This design was run with modified .lib files in place of the original ASAP7 PDK's. Gate delays, capacitances and power were changed (see the excerpt below), so these are not the results of the original ASAP7. The PDK's .lef, .gds and wire RC files are unchanged.

## config.mk

```make
export PLATFORM = asap7
export DESIGN_NAME = svc_rv_fetch
export DESIGN_NICKNAME = d
export VERILOG_FILES = /design/src/rtl/svc_rv_fetch.sv
export SDC_FILE = /design/constraint.sdc
export NUM_CORES = 1
export LEC_CHECK = 0
export BC_NLDM_LIB_FILES = /design/modified/asap7sc7p5t_AO_RVT_FF_nldm_211120.lib /design/modified/asap7sc7p5t_INVBUF_RVT_FF_nldm_220122.lib /design/modified/asap7sc7p5t_OA_RVT_FF_nldm_211120.lib /design/modified/asap7sc7p5t_SIMPLE_RVT_FF_nldm_211120.lib /design/modified/asap7sc7p5t_SEQ_RVT_FF_nldm_220123.lib
export BUFFER_PORTS_ARGS = -buffer_cell BUFx4_ASAP7_75t_R
export CORE_UTILIZATION = 57
export CORNER = BC
export DETAILED_ROUTE_END_ITERATION = 8
export MAX_ROUTING_LAYER = M5
export PLACE_DENSITY = 0.87
export SLEW_MARGIN = 15
export SYNTH_ARGS = -nofsm -noshare
export SYNTH_HDL_FRONTEND = slang
export SYNTH_SLANG_ARGS = --single-unit
export TNS_END_PERCENT = 5
```

## constraint.sdc

```tcl
# times in ps, capacitances in fF
create_clock -name clk -period 651 [get_ports clk]
set_input_delay 32.55 -clock clk [delete_from_list [all_inputs] [get_ports clk]]
set_output_delay 32.55 -clock clk [all_outputs]
set_load 0.5 [all_outputs]
```

## src/rtl/svc_rv_fetch.sv

```systemverilog
// svc_rv_fetch: instruction fetch stage in front of a synchronous-read
// instruction memory. Owns the PC, drives the memory enable/address, and
// pairs each returned word with the PC it was fetched from.
//
// Optional feature: define SVC_RV_FETCH_PERF_EN to add the perf_fetch_cnt /
// perf_stall_cnt counter outputs. Without it the ports do not exist.
//
// Handshake (out_*): a beat transfers on a cycle where out_valid & out_ready.
// Once out_valid is high, out_pc/out_instr stay stable until accepted, unless
// a redirect squashes the beat. out_valid never depends on out_ready.
// A redirect cycle always forces out_valid low, so a squashed beat can never
// be accepted.
//
// Stall is implemented by dropping imem_en: the memory output register holds
// the pending word, so no skid buffer is needed.
module svc_rv_fetch #(
  parameter int          AW       = 10,
  parameter logic [31:0] RESET_PC = 32'h0000_0000
) (
  input  logic          clk,
  input  logic          rst,
  output logic          imem_en,
  output logic [AW-1:0] imem_addr,
  input  logic [31:0]   imem_data,
  input  logic          redirect_valid,
  input  logic [31:0]   redirect_pc,
  output logic          out_valid,
  input  logic          out_ready,
  output logic [31:0]   out_pc,
  output logic [31:0]   out_instr
`ifdef SVC_RV_FETCH_PERF_EN
  ,
  output logic [31:0]   perf_fetch_cnt,
  output logic [31:0]   perf_stall_cnt
`endif
);

  // Next PC to fetch, in-flight/held flag, and PC of the word in imem_data.
  logic [31:0] pc_q;
  logic [31:0] pc_d;
  logic        vld_q;
  logic        vld_d;
  logic [31:0] pc_d_q;
  logic [31:0] pc_d_d;

  logic        advance;
  logic [31:0] fpc;

  // Fetch address selection, memory control and beat presentation.
  always_comb begin
    advance   = ~vld_q | out_ready | redirect_valid;
    // Misaligned redirect targets are word-aligned by clearing bits [1:0].
    fpc       = redirect_valid ? (redirect_pc & ~32'h0000_0003) : pc_q;
    imem_en   = advance & ~rst;
    imem_addr = fpc[AW+1:2];
    out_valid = vld_q & ~redirect_valid & ~rst;
    out_pc    = pc_d_q;
    out_instr = imem_data;
  end

  // Next-state: on advance, launch a read at fpc; otherwise hold everything.
  always_comb begin
    pc_d   = pc_q;
    vld_d  = vld_q;
    pc_d_d = pc_d_q;
    if (advance) begin
      pc_d   = fpc + 32'd4;
      vld_d  = 1'b1;
      pc_d_d = fpc;
    end
  end

  // State registers with synchronous active-high reset.
  always_ff @(posedge clk) begin
    if (rst) begin
      pc_q   <= RESET_PC;
      vld_q  <= 1'b0;
      pc_d_q <= 32'h0000_0000;
    end else begin
      pc_q   <= pc_d;
      vld_q  <= vld_d;
      pc_d_q <= pc_d_d;
    end
  end

`ifdef SVC_RV_FETCH_PERF_EN
  logic [31:0] fetch_cnt_q;
  logic [31:0] fetch_cnt_d;
  logic [31:0] stall_cnt_q;
  logic [31:0] stall_cnt_d;

  // Count accepted beats and cycles where a valid beat is back-pressured.
  always_comb begin
    fetch_cnt_d = fetch_cnt_q;
    stall_cnt_d = stall_cnt_q;
    if (out_valid & out_ready)  fetch_cnt_d = fetch_cnt_q + 32'd1;
    if (out_valid & ~out_ready) stall_cnt_d = stall_cnt_q + 32'd1;
  end

  // Counter registers; they wrap naturally at 2^32.
  always_ff @(posedge clk) begin
    if (rst) begin
      fetch_cnt_q <= 32'h0000_0000;
      stall_cnt_q <= 32'h0000_0000;
    end else begin
      fetch_cnt_q <= fetch_cnt_d;
      stall_cnt_q <= stall_cnt_d;
    end
  end

  assign perf_fetch_cnt = fetch_cnt_q;
  assign perf_stall_cnt = stall_cnt_q;
`endif

endmodule
```

## asap7_excerpts/config.mk

```make
# Excerpt of asap7/config.mk
# The design's config.mk overrides what is set with ?=.
export DONT_USE_CELLS          = *x1p*_ASAP7* *xp*_ASAP7*
export DONT_USE_CELLS          += SDF* ICG*
export IO_PLACER_H             ?= M4
export IO_PLACER_V             ?= M5
export PLACE_DENSITY ?= 0.60
export MIN_ROUTING_LAYER       ?= M2
export MIN_CLK_ROUTING_LAYER   ?= M4
export MAX_ROUTING_LAYER       ?= M7
```

## asap7_excerpts/tech.lef

```lef
# Excerpt of asap7/lef/asap7_tech_1x_201209.lef
LAYER M2
  TYPE ROUTING ;
  DIRECTION HORIZONTAL ;
  WIDTH 0.018 ;
  PITCH 0.045 0.036 ;
END M2
LAYER M3
  TYPE ROUTING ;
  DIRECTION VERTICAL ;
  PITCH 0.036 ;
  WIDTH 0.018 ;
END M3
LAYER M4
  TYPE ROUTING ;
  DIRECTION HORIZONTAL ;
  PITCH 0.048 ;
  WIDTH 0.024 ;
END M4
LAYER M5
  TYPE ROUTING ;
  DIRECTION VERTICAL ;
  PITCH 0.048 ;
  WIDTH 0.024 ;
END M5
LAYER M6
  TYPE ROUTING ;
  DIRECTION HORIZONTAL ;
  PITCH 0.064 ;
  WIDTH 0.032 ;
END M6
LAYER M7
  TYPE ROUTING ;
  DIRECTION VERTICAL ;
  PITCH 0.064 ;
  WIDTH 0.032 ;
  TYPE ROUTING ;
  DIRECTION VERTICAL ;
END M7
# Excerpt of asap7/lef/asap7sc7p5t_28_R_1x_220121a.lef
SITE asap7sc7p5t
  CLASS CORE ;
  SIZE 0.054 BY 0.270 ;
END asap7sc7p5t
```

## asap7_excerpts/setRC.tcl

```tcl
# Excerpt of asap7/setRC.tcl
# Resistance in kohm and capacitance in fF, per um of wire. Final timing uses extracted values instead.
set_layer_rc -layer M2 -resistance 4.62311E-02 -capacitance 1.84542E-01
set_layer_rc -layer M3 -resistance 3.63251E-02 -capacitance 1.53955E-01
set_layer_rc -layer M4 -resistance 2.03083E-02 -capacitance 1.89434E-01
set_layer_rc -layer M5 -resistance 1.93005E-02 -capacitance 1.71593E-01
set_layer_rc -layer M6 -resistance 1.18619E-02 -capacitance 1.76146E-01
set_layer_rc -layer M7 -resistance 1.25311E-02 -capacitance 1.47030E-01
set_wire_rc -signal -resistance 3.23151E-02 -capacitance 1.73323E-01
set_wire_rc -clock -resistance 5.13971E-02 -capacitance 1.44549E-01
```

## asap7_excerpts/modified/cells.lib

```liberty
/* modified .lib: these are not the original PDK's values */
/* Excerpt of the modified library that the flow read. Cells: for some kinds of gate, the type with
   the most instances after synthesis of the first run. It also covers part of the worst setup path
   after layout of the first run. Delay tables are given for some arcs of that path, cut to the rows
   and columns near its slews and loads. The other tables are samples, cut to their first index
   points. All files have the units and conditions of the first. Other cells, attributes and tables
   are omitted. */
/* /design/modified/asap7sc7p5t_AO_RVT_FF_nldm_211120.lib (modified) */
library (asap7sc7p5t_AO_RVT_FF_nldm_211120) {
  delay_model : table_lookup;
  capacitive_load_unit (1,ff);
  leakage_power_unit : "1pW";
  time_unit : "1ps";
  voltage_unit : "1V";
  input_threshold_pct_fall : 50;
  input_threshold_pct_rise : 50;
  nom_voltage : 0.77;
  output_threshold_pct_fall : 50;
  output_threshold_pct_rise : 50;
  slew_lower_threshold_pct_fall : 10;
  slew_lower_threshold_pct_rise : 10;
  slew_upper_threshold_pct_fall : 90;
  slew_upper_threshold_pct_rise : 90;
  lu_table_template (delay_template_7x7_x1) {
    variable_1 : input_net_transition;
    variable_2 : total_output_net_capacitance;
  }
  cell (AO21x1_ASAP7_75t_R) {
    area : 0.08748;
    leakage_power () {
      value : 67.2524;
    }
    pin (Y) {
      direction : output;
      function : "(A1 * A2) + (B)";
      timing () {
        related_pin : "A1";
        timing_sense : positive_unate;
        timing_type : combinational;
        cell_rise (delay_template_7x7_x1) {
          index_1 ("5, 10");
          index_2 ("0.72, 1.44");
          values ( \
            "13.6591, 16.1789", \
            "14.6317, 17.1556" \
          );
        }
      }
    }
    pin (A1) {
      direction : input;
      capacitance : 0.675809;
    }
    pin (A2) {
      direction : input;
      capacitance : 0.691249;
    }
    pin (B) {
      direction : input;
      capacitance : 0.691565;
    }
  }
}
/* /design/modified/asap7sc7p5t_INVBUF_RVT_FF_nldm_220122.lib (modified) */
library (asap7sc7p5t_INVBUF_RVT_FF_nldm_211120) {
  lu_table_template (delay_template_7x7_x1) {
    variable_1 : input_net_transition;
    variable_2 : total_output_net_capacitance;
  }
  power_lut_template (power_template_7x7_x1) {
    variable_1 : input_transition_time;
    variable_2 : total_output_net_capacitance;
  }
  cell (BUFx2_ASAP7_75t_R) {
    area : 0.0729;
    leakage_power () {
      value : 66.1037;
    }
    pin (Y) {
      direction : output;
      function : "A";
      internal_power () {
        related_pin : "A";
        rise_power (power_template_7x7_x1) {
          index_1 ("5, 10");
          index_2 ("1.44, 2.88");
          values ( \
            "0.180246, 0.188471", \
            "0.17485, 0.182013" \
          );
        }
      }
    }
    pin (A) {
      direction : input;
      capacitance : 0.478945;
    }
  }
  cell (BUFx4_ASAP7_75t_R) {
    area : 0.10206;
    pin (Y) {
      direction : output;
      function : "A";
      timing () {
        related_pin : "A";
        timing_sense : positive_unate;
        timing_type : combinational;
        cell_fall (delay_template_7x7_x1) {
          index_1 ("5, 10");
          index_2 ("46.08, 92.16, 184.32");
          values ( \
            "43.6667, 68.7768, 118.844", \
            "45.1355, 70.2396, 120.289" \
          );
        }
      }
    }
    pin (A) {
      direction : input;
      capacitance : 0.483032;
    }
  }
  cell (INVx1_ASAP7_75t_R) {
    area : 0.04374;
    leakage_power () {
      value : 15.9819;
    }
    pin (Y) {
      direction : output;
      function : "!A";
    }
    pin (A) {
      direction : input;
      capacitance : 0.519624;
    }
  }
  cell (INVx2_ASAP7_75t_R) {
    area : 0.05832;
    pin (Y) {
      direction : output;
      function : "!A";
      timing () {
        related_pin : "A";
        timing_sense : negative_unate;
        timing_type : combinational;
        cell_rise (delay_template_7x7_x1) {
          index_1 ("80, 160");
          index_2 ("5.76, 11.52, 23.04");
          values ( \
            "37.5317, 53.9319, 78.4659", \
            "50.9339, 73.1073, 106.025" \
          );
        }
      }
    }
    pin (A) {
      direction : input;
      capacitance : 1.00354;
    }
  }
}
/* /design/modified/asap7sc7p5t_OA_RVT_FF_nldm_211120.lib (modified) */
library (asap7sc7p5t_OA_RVT_FF_nldm_211120) {
  lu_table_template (delay_template_7x7_x1) {
    variable_1 : input_net_transition;
    variable_2 : total_output_net_capacitance;
  }
  cell (OA211x2_ASAP7_75t_R) {
    area : 0.11664;
    leakage_power () {
      value : 95.5869;
    }
    pin (Y) {
      direction : output;
      function : "(A1 * B * C) + (A2 * B * C)";
    }
    pin (A1) {
      direction : input;
      capacitance : 0.492461;
    }
    pin (A2) {
      direction : input;
      capacitance : 0.519081;
    }
    pin (B) {
      direction : input;
      capacitance : 0.397685;
    }
    pin (C) {
      direction : input;
      capacitance : 0.407008;
    }
  }
  cell (OA31x2_ASAP7_75t_R) {
    area : 0.2187;
    pin (Y) {
      direction : output;
      function : "(A1 * B1) + (A2 * B1) + (A3 * B1)";
      timing () {
        related_pin : "A1";
        timing_sense : positive_unate;
        timing_type : combinational;
        cell_rise (delay_template_7x7_x1) {
          index_1 ("40, 80, 160");
          index_2 ("1.44, 2.88, 5.76");
          values ( \
            "29.6248, 32.2372, 36.5201", \
            "36.6809, 39.4381, 43.9921", \
            "47, 49.9476, 54.6162" \
          );
        }
      }
    }
    pin (A1) {
      direction : input;
      capacitance : 0.888942;
    }
    pin (A2) {
      direction : input;
      capacitance : 0.892861;
    }
    pin (A3) {
      direction : input;
      capacitance : 1.05441;
    }
    pin (B1) {
      direction : input;
      capacitance : 0.506109;
    }
  }
}
/* /design/modified/asap7sc7p5t_SIMPLE_RVT_FF_nldm_211120.lib (modified) */
library (asap7sc7p5t_SIMPLE_RVT_FF_nldm_250407) {
  lu_table_template (delay_template_7x7) {
    variable_1 : input_net_transition;
    variable_2 : total_output_net_capacitance;
  }
  power_lut_template (power_template_7x7) {
    variable_1 : input_transition_time;
    variable_2 : total_output_net_capacitance;
  }
  cell (AND2x2_ASAP7_75t_R) {
    area : 0.08748;
    cell_leakage_power : 73.1116;
    leakage_power () {
      value : 73.1116;
    }
    pin (Y) {
      direction : output;
      function : "(A * B)";
      timing () {
        related_pin : "A";
        timing_sense : positive_unate;
        timing_type : combinational;
        cell_rise (delay_template_7x7) {
          index_1 ("5, 10, 20");
          index_2 ("1.44, 2.88, 5.76");
          values ( \
            "13.3404, 15.6247, 19.5651", \
            "14.2309, 16.513, 20.4482", \
            "15.82, 18.1142, 22.061" \
          );
        }
      }
    }
    pin (A) {
      direction : input;
      capacitance : 0.458077;
    }
    pin (B) {
      direction : input;
      capacitance : 0.467379;
    }
  }
  cell (NAND2x1_ASAP7_75t_R) {
    area : 0.08748;
    cell_leakage_power : 61.3392;
    leakage_power () {
      value : 61.3392;
    }
    pin (Y) {
      direction : output;
      function : "(!A) + (!B)";
      internal_power () {
        related_pin : "B";
        rise_power (power_template_7x7) {
          index_1 ("5, 10, 20");
          index_2 ("0.72, 1.44, 2.88");
          values ( \
            "0.170935, 0.186887, 0.201483", \
            "0.155903, 0.169743, 0.185841", \
            "0.150588, 0.158868, 0.169976" \
          );
        }
      }
    }
    pin (A) {
      direction : input;
      capacitance : 0.981872;
    }
    pin (B) {
      direction : input;
      capacitance : 0.9833;
    }
  }
  cell (NAND3x1_ASAP7_75t_R) {
    area : 0.16038;
    pin (Y) {
      direction : output;
      function : "(!A) + (!B) + (!C)";
      timing () {
        related_pin : "A";
        timing_sense : negative_unate;
        timing_type : combinational;
        cell_rise (delay_template_7x7) {
          index_1 ("10, 20");
          index_2 ("0.72, 1.44, 2.88");
          values ( \
            "9.42731, 11.701, 16.1106", \
            "12.0873, 14.9763, 19.666" \
          );
        }
      }
    }
    pin (A) {
      direction : input;
      capacitance : 1.29282;
    }
    pin (B) {
      direction : input;
      capacitance : 1.25758;
    }
    pin (C) {
      direction : input;
      capacitance : 1.2134;
    }
  }
  cell (NOR2x1_ASAP7_75t_R) {
    area : 0.08748;
    cell_leakage_power : 40.3682;
    leakage_power () {
      value : 40.3682;
    }
    pin (Y) {
      direction : output;
      function : "(!A * !B)";
    }
    pin (A) {
      direction : input;
      capacitance : 0.81708;
    }
    pin (B) {
      direction : input;
      capacitance : 0.828143;
    }
  }
  cell (NOR3x1_ASAP7_75t_R) {
    area : 0.16038;
    pin (Y) {
      direction : output;
      function : "(!A * !B * !C)";
      timing () {
        related_pin : "A";
        timing_sense : negative_unate;
        timing_type : combinational;
        cell_fall (delay_template_7x7) {
          index_1 ("40, 80, 160");
          index_2 ("2.88, 5.76, 11.52");
          values ( \
            "26.8776, 37.6225, 55.2237", \
            "34.6018, 48.7119, 70.5634", \
            "45.4868, 63.8983, 92.4955" \
          );
        }
      }
    }
    pin (A) {
      direction : input;
      capacitance : 1.07642;
    }
    pin (B) {
      direction : input;
      capacitance : 1.04737;
    }
    pin (C) {
      direction : input;
      capacitance : 1.0179;
    }
  }
  cell (OR3x1_ASAP7_75t_R) {
    area : 0.08748;
    cell_leakage_power : 45.8682;
    leakage_power () {
      value : 45.8682;
    }
    pin (Y) {
      direction : output;
      function : "(A) + (B) + (C)";
      timing () {
        related_pin : "B";
        timing_sense : positive_unate;
        timing_type : combinational;
        cell_fall (delay_template_7x7) {
          index_1 ("40, 80, 160");
          index_2 ("0.72, 1.44");
          values ( \
            "36.6424, 40.3645", \
            "44.3403, 48.2446", \
            "56.9111, 61.0799" \
          );
        }
      }
    }
    pin (A) {
      direction : input;
      capacitance : 0.529493;
    }
    pin (B) {
      direction : input;
      capacitance : 0.496681;
    }
    pin (C) {
      direction : input;
      capacitance : 0.523477;
    }
  }
  cell (TIELOx1_ASAP7_75t_R) {
    area : 0.04374;
    cell_leakage_power : 0.88658;
    leakage_power () {
      value : 0.88658;
    }
    pin (L) {
      direction : output;
      function : "0";
    }
  }
  cell (XNOR2x2_ASAP7_75t_R) {
    area : 0.16038;
    cell_leakage_power : 145.103;
    leakage_power () {
      value : 145.103;
    }
    pin (Y) {
      direction : output;
      function : "(A * B) + (!A * !B)";
      timing () {
        related_pin : "A";
        timing_sense : non_unate;
        timing_type : combinational;
        cell_rise (delay_template_7x7) {
          index_1 ("5, 10, 20");
          index_2 ("1.44, 2.88, 5.76");
          values ( \
            "20.1132, 22.3126, 26.2613", \
            "21.234, 23.4386, 27.3833", \
            "23.1955, 25.3973, 29.3522" \
          );
        }
      }
    }
    pin (A) {
      direction : input;
      capacitance : 1.04977;
    }
    pin (B) {
      direction : input;
      capacitance : 0.98391;
    }
  }
}
/* /design/modified/asap7sc7p5t_SEQ_RVT_FF_nldm_220123.lib (modified) */
library (asap7sc7p5t_SEQ_RVT_FF_nldm_220123) {
  lu_table_template (delay_template_7x7) {
    variable_1 : input_net_transition;
    variable_2 : total_output_net_capacitance;
  }
  power_lut_template (passive_power_template_7x1) {
    variable_1 : input_transition_time;
  }
  cell (DFFHQNx1_ASAP7_75t_R) {
    area : 0.2916;
    leakage_power () {
      value : 141.656;
    }
    pin (QN) {
      direction : output;
      function : "IQN";
      timing () {
        related_pin : "CLK";
        timing_sense : non_unate;
        timing_type : rising_edge;
        cell_rise (delay_template_7x7) {
          index_1 ("5, 10");
          index_2 ("0.72, 1.44");
          values ( \
            "32.4047, 35.6028", \
            "33.9147, 37.0745" \
          );
        }
      }
    }
    pin (CLK) {
      direction : input;
      capacitance : 0.600311;
      internal_power () {
        when : "(!D * !QN)";
        fall_power (passive_power_template_7x1) {
          index_1 ("5, 10");
          values ( \
            "0.620447, 0.615439" \
          );
        }
      }
    }
    pin (D) {
      direction : input;
      capacitance : 0.714552;
    }
    ff (IQN,IQNN) {
      clocked_on : "CLK";
      next_state : "!D";
    }
  }
}
```

(results with the modified .lib)
### Word-level counts from Yosys, hierarchy flattened

Cells that the tools add are included.

* register bits after elaboration: 65
* bits of input ports: 68
* output and inout port bits: 76
* word-level logic and storage cells: 13

* $add $sub $neg: 1
* multiplexer cells: 1
* bitwise operators: 8

Operators by type and width (count)
* adder 32 x 3 -> 32 bit (second input constant): 1
* 2-to-1 mux 32 bit: 1
* AND 1 bit: 3
* NOT 1 bit: 3
* bitwise OR 1 bit: 2

### Depth between registers and ports, before layout

Gate-level depths: netlist of the first run.

* depth in word-level cells: 4
* gate-level depth with buffers: 11
* depth with buffers taken out: 7

### Least setup slack after synthesis of the first run

OpenSTA, ideal clock, no wires.

* path type: register -> register
* from: reg pc_q[10]
* to: reg pc_q[31]
* setup time: 10.2 ps
* arrival time: 259.6 ps
* data required time: 640.8 ps
* path slack: 381.3 ps
* stages on the path, launching flop included: 7
* path buffers: 0
* clock period less this slack: 269.7 ps
* path through: DFFHQNx1 OR3x1 AO222x2 OR5x1 OR4x1 OR2x2 AO32x1

* word-level cells in the longest chain between the ends: 2

Ends and longest elaborated chain
* start, declared: RTL line 39 `logic [31:0] pc_q;`
* start signal, assigned: RTL line 80 `pc_q <= pc_d;`
* 2-to-1 mux 32 bit: RTL line 53 `fpc = redirect_valid ? (redirect_pc & ~32'h0000_0003) : pc_q;`
* adder 32 x 3 -> 32 bit: RTL line 67 `pc_d = fpc + 32'd4;`

No other way between the ends.
A chain may end at the register's enable or synchronous reset.

### Final worst setup path of the first run

* from: in redirect_valid
* to: reg pc_q[21]

* word-level cells in the longest chain between the ends: 2
* elaborated cells on any way between the ends: 3
* classes of those cells: add/sub (1); mux (1); bitwise (1)

Ends and longest elaborated chain
* start, declared: RTL line 25 `input logic redirect_valid,`
* 2-to-1 mux 32 bit: RTL line 53
* adder 32 x 3 -> 32 bit: RTL line 67

Several ways; a longest one is shown, not always the timed one.

### Use of the excerpt's cells after synthesis of the first run

Instances and area
* BUFx2: count 72, area 5.249 µm²
* DFFHQNx1: count 61, area 17.788 µm²
* NAND2x1: count 56, area 4.899 µm²
* INVx1: count 50, area 2.187 µm²
* OR3x1: count 37, area 3.237 µm²
* OA211x2: count 30, area 3.499 µm²
* AO21x1: count 27, area 2.362 µm²
* NOR2x1: count 27, area 2.362 µm²
* AND2x2: count 18, area 1.575 µm²
* NAND3x1: count 9, area 1.443 µm²
* NOR3x1: count 9, area 1.443 µm²
* XNOR2x2: count 4, area 0.642 µm²
* OA31x2: count 3, area 0.656 µm²
* INVx2: count 1, area 0.058 µm²
* TIELOx1: count 1, area 0.044 µm²
* types not in the excerpt (21): count 108, area 12.539 µm²
* all cells: count 513, area 59.982 µm²

### Worst setup path after layout of the first run, arc by arc

Extracted parasitics: loads include the wires, and delays are computed at the effective capacitance, not at the whole load.

* path type: input -> register
* input arrival: 32.6 ps

Arc by arc
* BUFx4: timing arc A to Y, edges fall to fall, input wire delay 0.0 ps, input slew 0.1 ps, fanout 89, load capacitance 78.18 fF, arc delay 45.2 ps, arrival at the output 77.8 ps
* INVx2: timing arc A to Y, edges fall to rise, input wire delay 27.5 ps, input slew 135.4 ps, fanout 10, load capacitance 10.34 fF, arc delay 62.3 ps, arrival at the output 167.5 ps
* OA31x2: timing arc A1 to Y, edges rise to rise, input wire delay 0.9 ps, input slew 85.4 ps, fanout 3, load capacitance 2.25 fF, arc delay 38.9 ps, arrival at the output 207.3 ps
* OR3x1: timing arc C to Y, edges rise to rise, input wire delay 0.2 ps, input slew 13.0 ps, fanout 6, load capacitance 7.25 fF, arc delay 42.9 ps, arrival at the output 250.4 ps
* NOR3x1: timing arc A to Y, edges rise to fall, input wire delay 0.9 ps, input slew 66.3 ps, fanout 9, load capacitance 9.33 fF, arc delay 56.4 ps, arrival at the output 307.7 ps
* OR3x1: timing arc B to Y, edges fall to fall, input wire delay 2.3 ps, input slew 80.1 ps, fanout 1, load capacitance 1.40 fF, arc delay 48.0 ps, arrival at the output 358.0 ps
* NAND3x1: timing arc A to Y, edges fall to rise, input wire delay 0.1 ps, input slew 18.9 ps, fanout 1, load capacitance 0.80 fF, arc delay 12.1 ps, arrival at the output 370.2 ps

* arrival time: 370.2 ps
* data required time: 681.0 ps
* path slack: 310.8 ps

(results with the modified .lib)
==> out/metrics.cfg, run 1 <==
[setup_path]
critPathLaunchType = input port
r2r_start = pc_q[3]
crit_path_start = redirect_valid
cp_max_fo = 89
reg2reg_slack_ps = 359
cp.required_ps = 681
cp-end-kind = register
arrival_ps = 370
reg2regPathDepth = 6
criticalPathCategory = in -> reg

[sta]
hold_violations = 0
fin_crit_sh_pct = 52.3
fin_crit_ps = 340
relSlewSlack_pct = 43.0
setup_viol = 0
rsz0062_at_grt = no
fin_tns_setup_ps = 0
maxSlewViolCount = 0
max_slew.worst_pin.slew_ps = 183
clock.fmax_mhz = 2940
skew_ps = 4.20

[power]
p_comb_share_pct = 23.8
vdd_ir_drop_max_v = 0.00213
p_sw_uw = 103
p_int_uw = 207
total_leakage_power_uw = 0.0333
p_per_area_nw_per_um2 = 4680
swShare_pct = 33.2
p_clk_share_pct = 32.1
p_seq_share_pct = 44.1
total_power_uw = 310

[layout]
insertedDiodeCount = 0
multi_input_area_um2 = 34.4
syn_to_final_growth_pct = 10.4
final_cell_area_um2 = 66.2
seq_area_um2 = 17.8
final_nets = 595
drive_gt1_share_pct = 35.0
nFillCells = 557

[cts]
cts_resized = 0
cts.clk_slew.worst_paths_ps = 25
cts_hold_buf = 0
clock_sink_count = 61
cts_setup_buffers = 0
h-tree-depth = 3
root_buffer = BUFx2
cts_buffers = 9
clock_path_buffers = 2
cts_tree = done
clk_latency_ps = 42

[detailed_routing]
post_drt_via_cell_ratio = 7.38
wl_m4_um = 117
vias = 4470
wl_m2_um = 474
drt_iter0_markers = 162
ant_nets = 0
drcViolationCount = 0
first_pass_iters = 4
routedWlPerCell_um = 1.96
wl_um = 1190
wl_m3_um = 527

[floorplan]
io_pins = 144
core_area_um2 = 102
rows = 37
die_h_um = 12.3
start_util_pct = 58.8
die_area_um2 = 150
die_w_um = 12.3

[hold_path]
holdCritStartpoint = rst
hold_class = in -> reg
min_path_cells = 2

[outcome]
run_status = finished clean

[placed_design]
port_buffers = 75
hpwl_um = 849
placed_area_um2 = 64.6
gp_congestion = 0.617

[grt]
grt_pass1_vias = 4170
grt_max_degree = 90
grt_util_all_layers_pct = 12.6
grt_overflow = 0
grt_pass1_wl_um = 1910

[yosys]
synthArstFlopShare_pct = 0
ys.flop_type = DFFHQNx1
synth_cell_types = 36
synth.avg_cell_area_um2 = 0.117
synth_cells = 513
yosys_warnings = 1
synthesis.area_um2 = 60.0
yosys_register_bits = 61
seq_area_frac_synth_pct = 29.7

[run]
maxCapViolations = 0

flip-flops by register name, indices dropped and copies added, names as in the netlist:
| signal | flops |
|---|---|
| out_pc | 30 |
| vld_q | 1 |
| pc_q | 30 |
placed cells by master (no fill, tap or decap), types with 3 or more instances in the layout:
| cell | Yosys | routed |
|---|---|---|
| OA31x2 | 3 | 3 |
| BUFx2 | 72 | 9 |
| NOR2x1 | 27 | 27 |
| AOI21x1 | 11 | 11 |
| NAND2x1 | 56 | 56 |
| XOR2x2 | 4 | 4 |
| AO32x1 | 4 | 4 |
| OA21x2 | 18 | 18 |
| OA211x2 | 30 | 30 |
| AO21x1 | 27 | 27 |
| AND5x1 | 3 | 3 |
| AND4x1 | 8 | 8 |
| OR5x1 | 4 | 4 |
| AND2x2 | 18 | 18 |
| NOR3x1 | 9 | 8 |
| INVx1 | 50 | 50 |
| DFFHQNx1 | 61 | 61 |
| OR3x1 | 37 | 37 |
| OAI21x1 | 10 | 10 |
| OR4x1 | 6 | 6 |
| OR2x2 | 9 | 9 |
| BUFx3 | 3 | 3 |
| AOI211x1 | 8 | 8 |
| AND3x1 | 10 | 10 |
| BUFx4 | 0 | 75 |
| XNOR2x2 | 4 | 4 |
| NAND3x1 | 9 | 9 |
synthesized netlist by cell type, types with 4 or more instances:
library cell,count,area [um2]
AOI21x1,11,1.28
XOR2x2,4,0.642
OR5x1,4,0.467
OR4x1,6,0.612
NOR3x1,9,1.44
AO21x1,27,2.36
OA21x2,18,1.84
BUFx2,72,5.25
XNOR2x2,4,0.642
NAND2x1,56,4.90
DFFHQNx1,61,17.8
AOI211x1,8,1.40
INVx1,50,2.19
OA211x2,30,3.50
NAND3x1,9,1.44
OR2x2,9,0.787
OAI21x1,10,1.17
AO32x1,4,0.467
AND3x1,10,0.875
OR3x1,37,3.24
AND4x1,8,0.816
AND2x2,18,1.57
NOR2x1,27,2.36
power groups by stage:
stage	clock network, uW	registers (uW)	logic (uW)
after floorplan	0	140	57.2
after global placement	0	141	72.5
after detailed placement	0	141	73.4
after CTS	100	137	73.7
after global routing	105	137	77.2
final	99.6	137	73.8
area by class of cell:
class | count | area share, %
inverter | 51 | 3.39
tap | 74 | 3.26
tie | 2 | 0.132
timing repair buffer | 78 | 12.0
sequential | 61 | 26.9
multi-input combinational | 324 | 51.9
clock inverter | 4 | 0.573
clock buffer | 12 | 1.87
worst max-delay path, stage by stage:
cell and delay, ps:
BUFx4 45, INVx2 62, OA31x2 39, OR3x1 43
NOR3x1 56, OR3x1 48, NAND3x1 12
final timing paths:
| kind | endpoint |
|---|---|
| max | pc_q[21] |
| min reg2reg | out_pc[22] |
| min | pc_q[16] |
| max reg2reg | pc_q[26] |
routing by layer:
layer	vias up	share of wire, %	GRT usage [%]
M6	0	0	-
M1	1737	-	-
M7	-	0	-
M5	0	5.7	4.31
M3	289	44	17.9
M4	122	9.9	2.91
M2	2322	40	22.4
cells by family after synthesis:
kind of cell    Yosys count  share of synthesized area [%]
other cells               1                         0.0729
buf+inv                 127                           13.2
compound gates          120                           23.5
flops                    61                           29.7
simple gates            196                           31.5
xor+xnor                  8                           2.14
stage by stage:
stage          worst slack, ps  std cells  hold slack, ps  util [%]
4_1_cts                    334        606            16.7      64.9
6_report                   311        606            18.1      64.9
2_1_floorplan              381        514            35.0         -
3_5_place_dp               292        590            36.7      63.3
5_1_grt                    313        606            16.0      64.9
3_3_place_gp               293        590            36.3      63.3
Power figures use the tool's default switching activity.
==> run 2: changes to the inputs <==
--- a/config.mk
+++ b/config.mk
@@ -7,11 +7,11 @@
 export LEC_CHECK = 0
 export BC_NLDM_LIB_FILES = /design/modified/asap7sc7p5t_AO_RVT_FF_nldm_211120.lib /design/modified/asap7sc7p5t_INVBUF_RVT_FF_nldm_220122.lib /design/modified/asap7sc7p5t_OA_RVT_FF_nldm_211120.lib /design/modified/asap7sc7p5t_SIMPLE_RVT_FF_nldm_211120.lib /design/modified/asap7sc7p5t_SEQ_RVT_FF_nldm_220123.lib
 export BUFFER_PORTS_ARGS = -buffer_cell BUFx4_ASAP7_75t_R
-export CORE_UTILIZATION = 57
+export CORE_UTILIZATION = 48
 export CORNER = BC
 export DETAILED_ROUTE_END_ITERATION = 8
 export MAX_ROUTING_LAYER = M5
-export PLACE_DENSITY = 0.87
+export PLACE_DENSITY = 0.79
 export SLEW_MARGIN = 15
 export SYNTH_ARGS = -nofsm -noshare
 export SYNTH_HDL_FRONTEND = slang
==> constraint.sdc (replaced) <==
# times in ps, capacitances in fF
create_clock -name clk -period 290 [get_ports clk]
set_input_delay 14.5 -clock clk [delete_from_list [all_inputs] [get_ports clk]]
set_output_delay 14.5 -clock clk [all_outputs]
set_load 0.5 [all_outputs]
(results with the modified .lib)
==> run 2 against run 1 <==
  * Sequential power up 120%
  * Via count up 0.40%
  * Global-route usage decreased by 1.0 points
  * Worst hold slack worse by 17 ps
  * Sequential share of layout area is 0.82 points lower
  * Flip-flop and latch count is the same
  * Clock skew decreased by 1.1 ps
  * Combinational power rose by 130%
  * Register-to-register slack got worse by 330 ps
==> out/metrics.cfg, run 2 (synthesis gave the netlist of run 1 again) <==
[outcome]
run_status = finished clean

[setup_path]
cp.required_ps = 331
critPathSlowestCell = OR5x1
cp-end-kind = register
cpLargestDelayFamily = simple AND/OR/NAND/NOR gates
arrival_ps = 307
cp_max_fo = 3
cp.depth = 6
crit_buf_inv = 0
reg2regPathDepth = 6
max_stage_delay_ps = 53
criticalPathCategory = reg -> reg
crit_chain = OR3x1 -> AO222x2 -> OR5x1 -> OR4x1 -> OR2x2 -> AO32x1
critPathLaunchType = register

[floorplan]
die_area_um2 = 174
die_w_um = 13.2
rows = 41
core_area_um2 = 123
die_h_um = 13.2
io_pins = 144
start_util_pct = 48.7

[grt]
grt_util_all_layers_pct = 11.6
grt_overflow = 0
grt_pass1_vias = 4245
grt_max_degree = 49
grt_pass1_wl_um = 2050

[placed_design]
hpwl_um = 944
place_ws_ps = 5.75
gp_congestion = 0.616
port_buffers = 75

[layout]
nFillCells = 653
final_nets = 614
drive_gt1_share_pct = 37.1
syn_to_final_growth_pct = 13.8
insertedDiodeCount = 0
mostFrequentLayoutCell = BUFx4
final_cell_mix = BUFx4 (84), DFFHQNx1 (61), NAND2x1 (56), INVx1 (50), OR3x1 (37)

[sta]
hold_violations = 0
rsz0062_at_grt = no
max_slew.worst_pin.slew_ps = 77.3
maxSlewViolCount = 0
relSlewSlack_pct = 75.9
fin_ws_ps = 24.5
setup_viol = 0
fin_tns_setup_ps = 0
skew_ps = 3.09
fin_crit_sh_pct = 91.6
clock.fmax_mhz = 3770
fin_crit_ps = 266

[power]
vdd_ir_drop_max_v = 0.00497
total_leakage_power_uw = 0.0348
p_per_area_nw_per_um2 = 10400
total_power_uw = 708

[detailed_routing]
vias = 4488
routedWlPerCell_um = 1.98
first_pass_iters = 2
drt_iter0_markers = 106
wl_um = 1250
post_drt_via_cell_ratio = 7.10
drcViolationCount = 0
ant_nets = 0

[cts]
root_buffer = BUFx4
cts_resized = 0
clock_sink_count = 61
cts.clk_slew.worst_paths_ps = 17
clock_path_buffers = 2
cts_hold_buf = 0
cts_setup_buffers = 0
clk_latency_ps = 43
cts_buffers = 9
cts_tree = done
h-tree-depth = 3

[hold_path]
min_path_cells = 2
hold_class = in -> reg

[run]
maxCapViolations = 0

==> run 2: cell count changes in the layout (fill, tap and decap cells not counted), sizes merged <==
| cell | previous run | this run |
|---|---|---|
| BUF | 90 | 108 |
==> run 2: worst register-to-register path, stage delays in order (launching register included) <==
cell,delay [ps]
DFFHQNx1,38
OR3x1,38
AO222x2,41
OR5x1,53
OR4x1,44
OR2x2,27
AO32x1,24
==> run 2: per-layer routing <==
| layer | share of wire, % | track usage (%) | routed length (um) |
|---|---|---|---|
| M7 | 0 | - | 0 |
| M3 | 45 | 16.4 | 565 |
| M4 | 8.8 | 2.96 | 110 |
| M2 | 42 | 21.2 | 521 |
| M6 | 0 | - | 0 |
| M5 | 4.2 | 3.12 | 53 |
==> run 2: final cells by class <==
class | count | area [um2] | area share (%)
Tap cell | 82 | 2.39 | 3.50
Clock inverter | 4 | 0.408 | 0.598
Tie cell | 2 | 0.0875 | 0.128
Timing Repair Buffer | 97 | 9.70 | 14.2
Sequential cell | 61 | 17.8 | 26.1
Clock buffer | 11 | 1.27 | 1.86
Inverter | 51 | 2.25 | 3.29
Multi-Input combinational cell | 324 | 34.4 | 50.4
==> run 2: power breakdown <==
group	switching [uW]	internal [uW]
clock	131	97.4
combinational	83.8	88.5
sequential	15.4	291
total	230	477
==> run 2: worst paths after layout <==
kind / startpoint / to / slack (ps)
max: pc_q[10] / pc_q[31] / 24
min: rst / out_pc[16] / 0.8
max reg2reg: pc_q[10] / pc_q[31] / 24
min reg2reg: out_pc[22] / out_pc[22] / 36
==> run 2: metrics by stage <==
step / std cells / utilization [%] / cell area, um2 / hold slack, ps
2_1_floorplan: 514 / - / 60.0 / 29.8
3_3_place_gp: 617 / 54.1 / 66.6 / 29.0
3_5_place_dp: 617 / 54.1 / 66.6 / 29.0
4_1_cts: 632 / 55.4 / 68.3 / 0.941
5_1_grt: 632 / 55.4 / 68.3 / 0.240
6_report: 632 / 55.4 / 68.3 / 0.752
==> run 3: changes to the inputs <==
--- a/config.mk
+++ b/config.mk
@@ -7,11 +7,13 @@
 export LEC_CHECK = 0
 export BC_NLDM_LIB_FILES = /design/modified/asap7sc7p5t_AO_RVT_FF_nldm_211120.lib /design/modified/asap7sc7p5t_INVBUF_RVT_FF_nldm_220122.lib /design/modified/asap7sc7p5t_OA_RVT_FF_nldm_211120.lib /design/modified/asap7sc7p5t_SIMPLE_RVT_FF_nldm_211120.lib /design/modified/asap7sc7p5t_SEQ_RVT_FF_nldm_220123.lib
 export BUFFER_PORTS_ARGS = -buffer_cell BUFx4_ASAP7_75t_R
-export CORE_UTILIZATION = 48
+export CELL_PAD_IN_SITES_DETAIL_PLACEMENT = 0
+export CELL_PAD_IN_SITES_GLOBAL_PLACEMENT = 1
+export CORE_UTILIZATION = 36
 export CORNER = BC
 export DETAILED_ROUTE_END_ITERATION = 8
 export MAX_ROUTING_LAYER = M5
-export PLACE_DENSITY = 0.79
+export PLACE_DENSITY_LB_ADDON = 0.1
 export SLEW_MARGIN = 15
 export SYNTH_ARGS = -nofsm -noshare
 export SYNTH_HDL_FRONTEND = slang
(results with the modified .lib)
==> run 3 against run 2 <==
  * Combinational power barely moved
  * Power rose by 1.6%
  * Die area rose by 28%
  * Flip-flop and latch count did not move
  * Design area rose by 0.70%
  * Sequential power barely moved
  * First-iteration DRC count fell by 8.5%
  * Register-to-register slack barely moved
  * Global-route usage fell by 1.8 points
  * Sequential share of layout area fell by 0.18 points
  * Worst hold slack improved by 2.3 ps
==> out/metrics.cfg, run 3 (synthesis gave the netlist of run 1 again) <==
[layout]
final_cell_mix = BUFx4 (84), DFFHQNx1 (61), NAND2x1 (56), INVx1 (50), OR3x1 (37)
syn_to_final_growth_pct = 14.6
insertedDiodeCount = 0
nFillCells = 870
final_nets = 615
mostFrequentLayoutCell = BUFx4
fin_cells = 646
drive_gt1_share_pct = 37.3

[sta]
relSlewSlack_pct = 68.0
clock.fmax_mhz = 3770
maxSlewViolCount = 0
setup_viol = 0
skew_ps = 2.75
fin_crit_sh_pct = 91.6
max_slew.worst_pin.slew_ps = 103
fin_tns_setup_ps = 0
fin_crit_ps = 266
hold_violations = 0
rsz0062_at_grt = no

[setup_path]
max_stage_delay_ps = 54
critPathLaunchType = register
critPathSlowestCell = OR5x1
arrival_ps = 307
reg2regPathDepth = 6
crit_buf_inv = 0
crit_path_start = pc_q[11]
cp.required_ps = 331
cpLargestDelayFamily = simple AND/OR/NAND/NOR gates
crit_chain = OR3x1 -> AO222x2 -> OR5x1 -> OR4x1 -> OR2x2 -> AO32x1
criticalPathCategory = reg -> reg
reg2reg_to = pc_q[31]
cp-end-kind = register
reg2reg_slack_ps = 24
cp_max_fo = 3
r2r_start = pc_q[11]

[cts]
h-tree-depth = 3
cts_resized = 0
cts_tree = done
cts_buffers = 9
cts_setup_buffers = 0
clock_path_buffers = 2
clk_latency_ps = 43
cts.clk_slew.worst_paths_ps = 16
cts_hold_buf = 0
root_buffer = BUFx4
clock_sink_count = 61

[detailed_routing]
wl_um = 1380
wl_m2_um = 639
first_pass_iters = 4
vias = 4485
routedWlPerCell_um = 2.14
ant_nets = 0
wl_m3_um = 595
wl_m4_um = 93
drt_iter0_markers = 97
post_drt_via_cell_ratio = 6.94
drcViolationCount = 0

[grt]
grt_overflow = 0
grt_max_degree = 38
grt_pass1_wl_um = 2150
grt_util_all_layers_pct = 9.81
grt_pass1_vias = 4242

[placed_design]
gp_congestion = 0.580
place_inst = 630
hpwl_um = 1020
port_buffers = 75

[hold_path]
whs_endpoint = pc_q[16]
hold_class = in -> reg
holdCritStartpoint = rst
min_path_cells = 2

[floorplan]
core_area_um2 = 163
start_util_pct = 36.8
io_pins = 144
rows = 47
die_area_um2 = 222
die_h_um = 14.9
die_w_um = 14.9

[power]
total_power_uw = 719
p_per_area_nw_per_um2 = 10500
vdd_ir_drop_max_v = 0.00275
total_leakage_power_uw = 0.0349

[run]
maxCapViolations = 0

[outcome]
run_status = finished clean

## run 3: cell count changes in the layout (fill, tap and decap cells not counted)
cell | previous run | this run
BUFx3 | 20 | 22
BUFx5 | 1 | 2
BUFx6f | 2 | 1
INVx4 | 1 | 2
INVx5 | 2 | 1
## run 3: layout make-up
cell class,instances,area [um2],area share [%]
Multi-Input combinational cell,324,34.4,50.0
Sequential cell,61,17.8,25.9
Timing Repair Buffer,98,9.72,14.1
Tap cell,94,2.74,3.99
Inverter,51,2.25,3.27
Clock buffer,12,1.39,2.01
Clock inverter,4,0.394,0.573
Tie cell,2,0.0875,0.127
## run 3: worst reg2reg max path, stage by stage (launching register included)
cell and delay [ps]:
DFFHQNx1 36, OR3x1 38, AO222x2 41, OR5x1 54, OR4x1 45, OR2x2 27, AO32x1 24
## run 3: metrics by stage
step	util [%]	instance area [um2]	hold slack (ps)	worst slack (ps)
after global routing	42.2	68.7	1.48	17.7
after detailed placement	41.1	67.0	29.0	9.14
after CTS	42.2	68.7	1.01	24.6
final	42.2	68.7	3.10	24.4
after global placement	41.1	67.0	29.0	8.60
after floorplan	-	60.0	29.8	20.3
## run 3: worst max path at each step
stage                           to  slack [ps]  cells past startpoint
after global placement    pc_q[31]           9                      8
after global routing      pc_q[31]          18                      6
final                     pc_q[31]          24                      6
after floorplan           pc_q[31]          20                      6
after CTS                 pc_q[31]          25                      6
after detailed placement  pc_q[31]           9                      8
## run 3: power breakdown
group          internal (uW)  switching (uW)  total (uW)
logic                   88.4            84.2         173
registers                291            15.2         307
clock network            105             135         240
total                    485             235         719
## run 3: metal layers
| layer | vias to the layer above | GRT usage, % | share of wire, % |
|---|---|---|---|
| M7 | - | - | 0 |
| M6 | 0 | - | 0 |
| M5 | 0 | 2.79 | 3.8 |
| M4 | 91 | 2.11 | 6.7 |
| M3 | 215 | 13.3 | 43 |
| M2 | 2402 | 18.9 | 46 |
| M1 | 1777 | - | - |
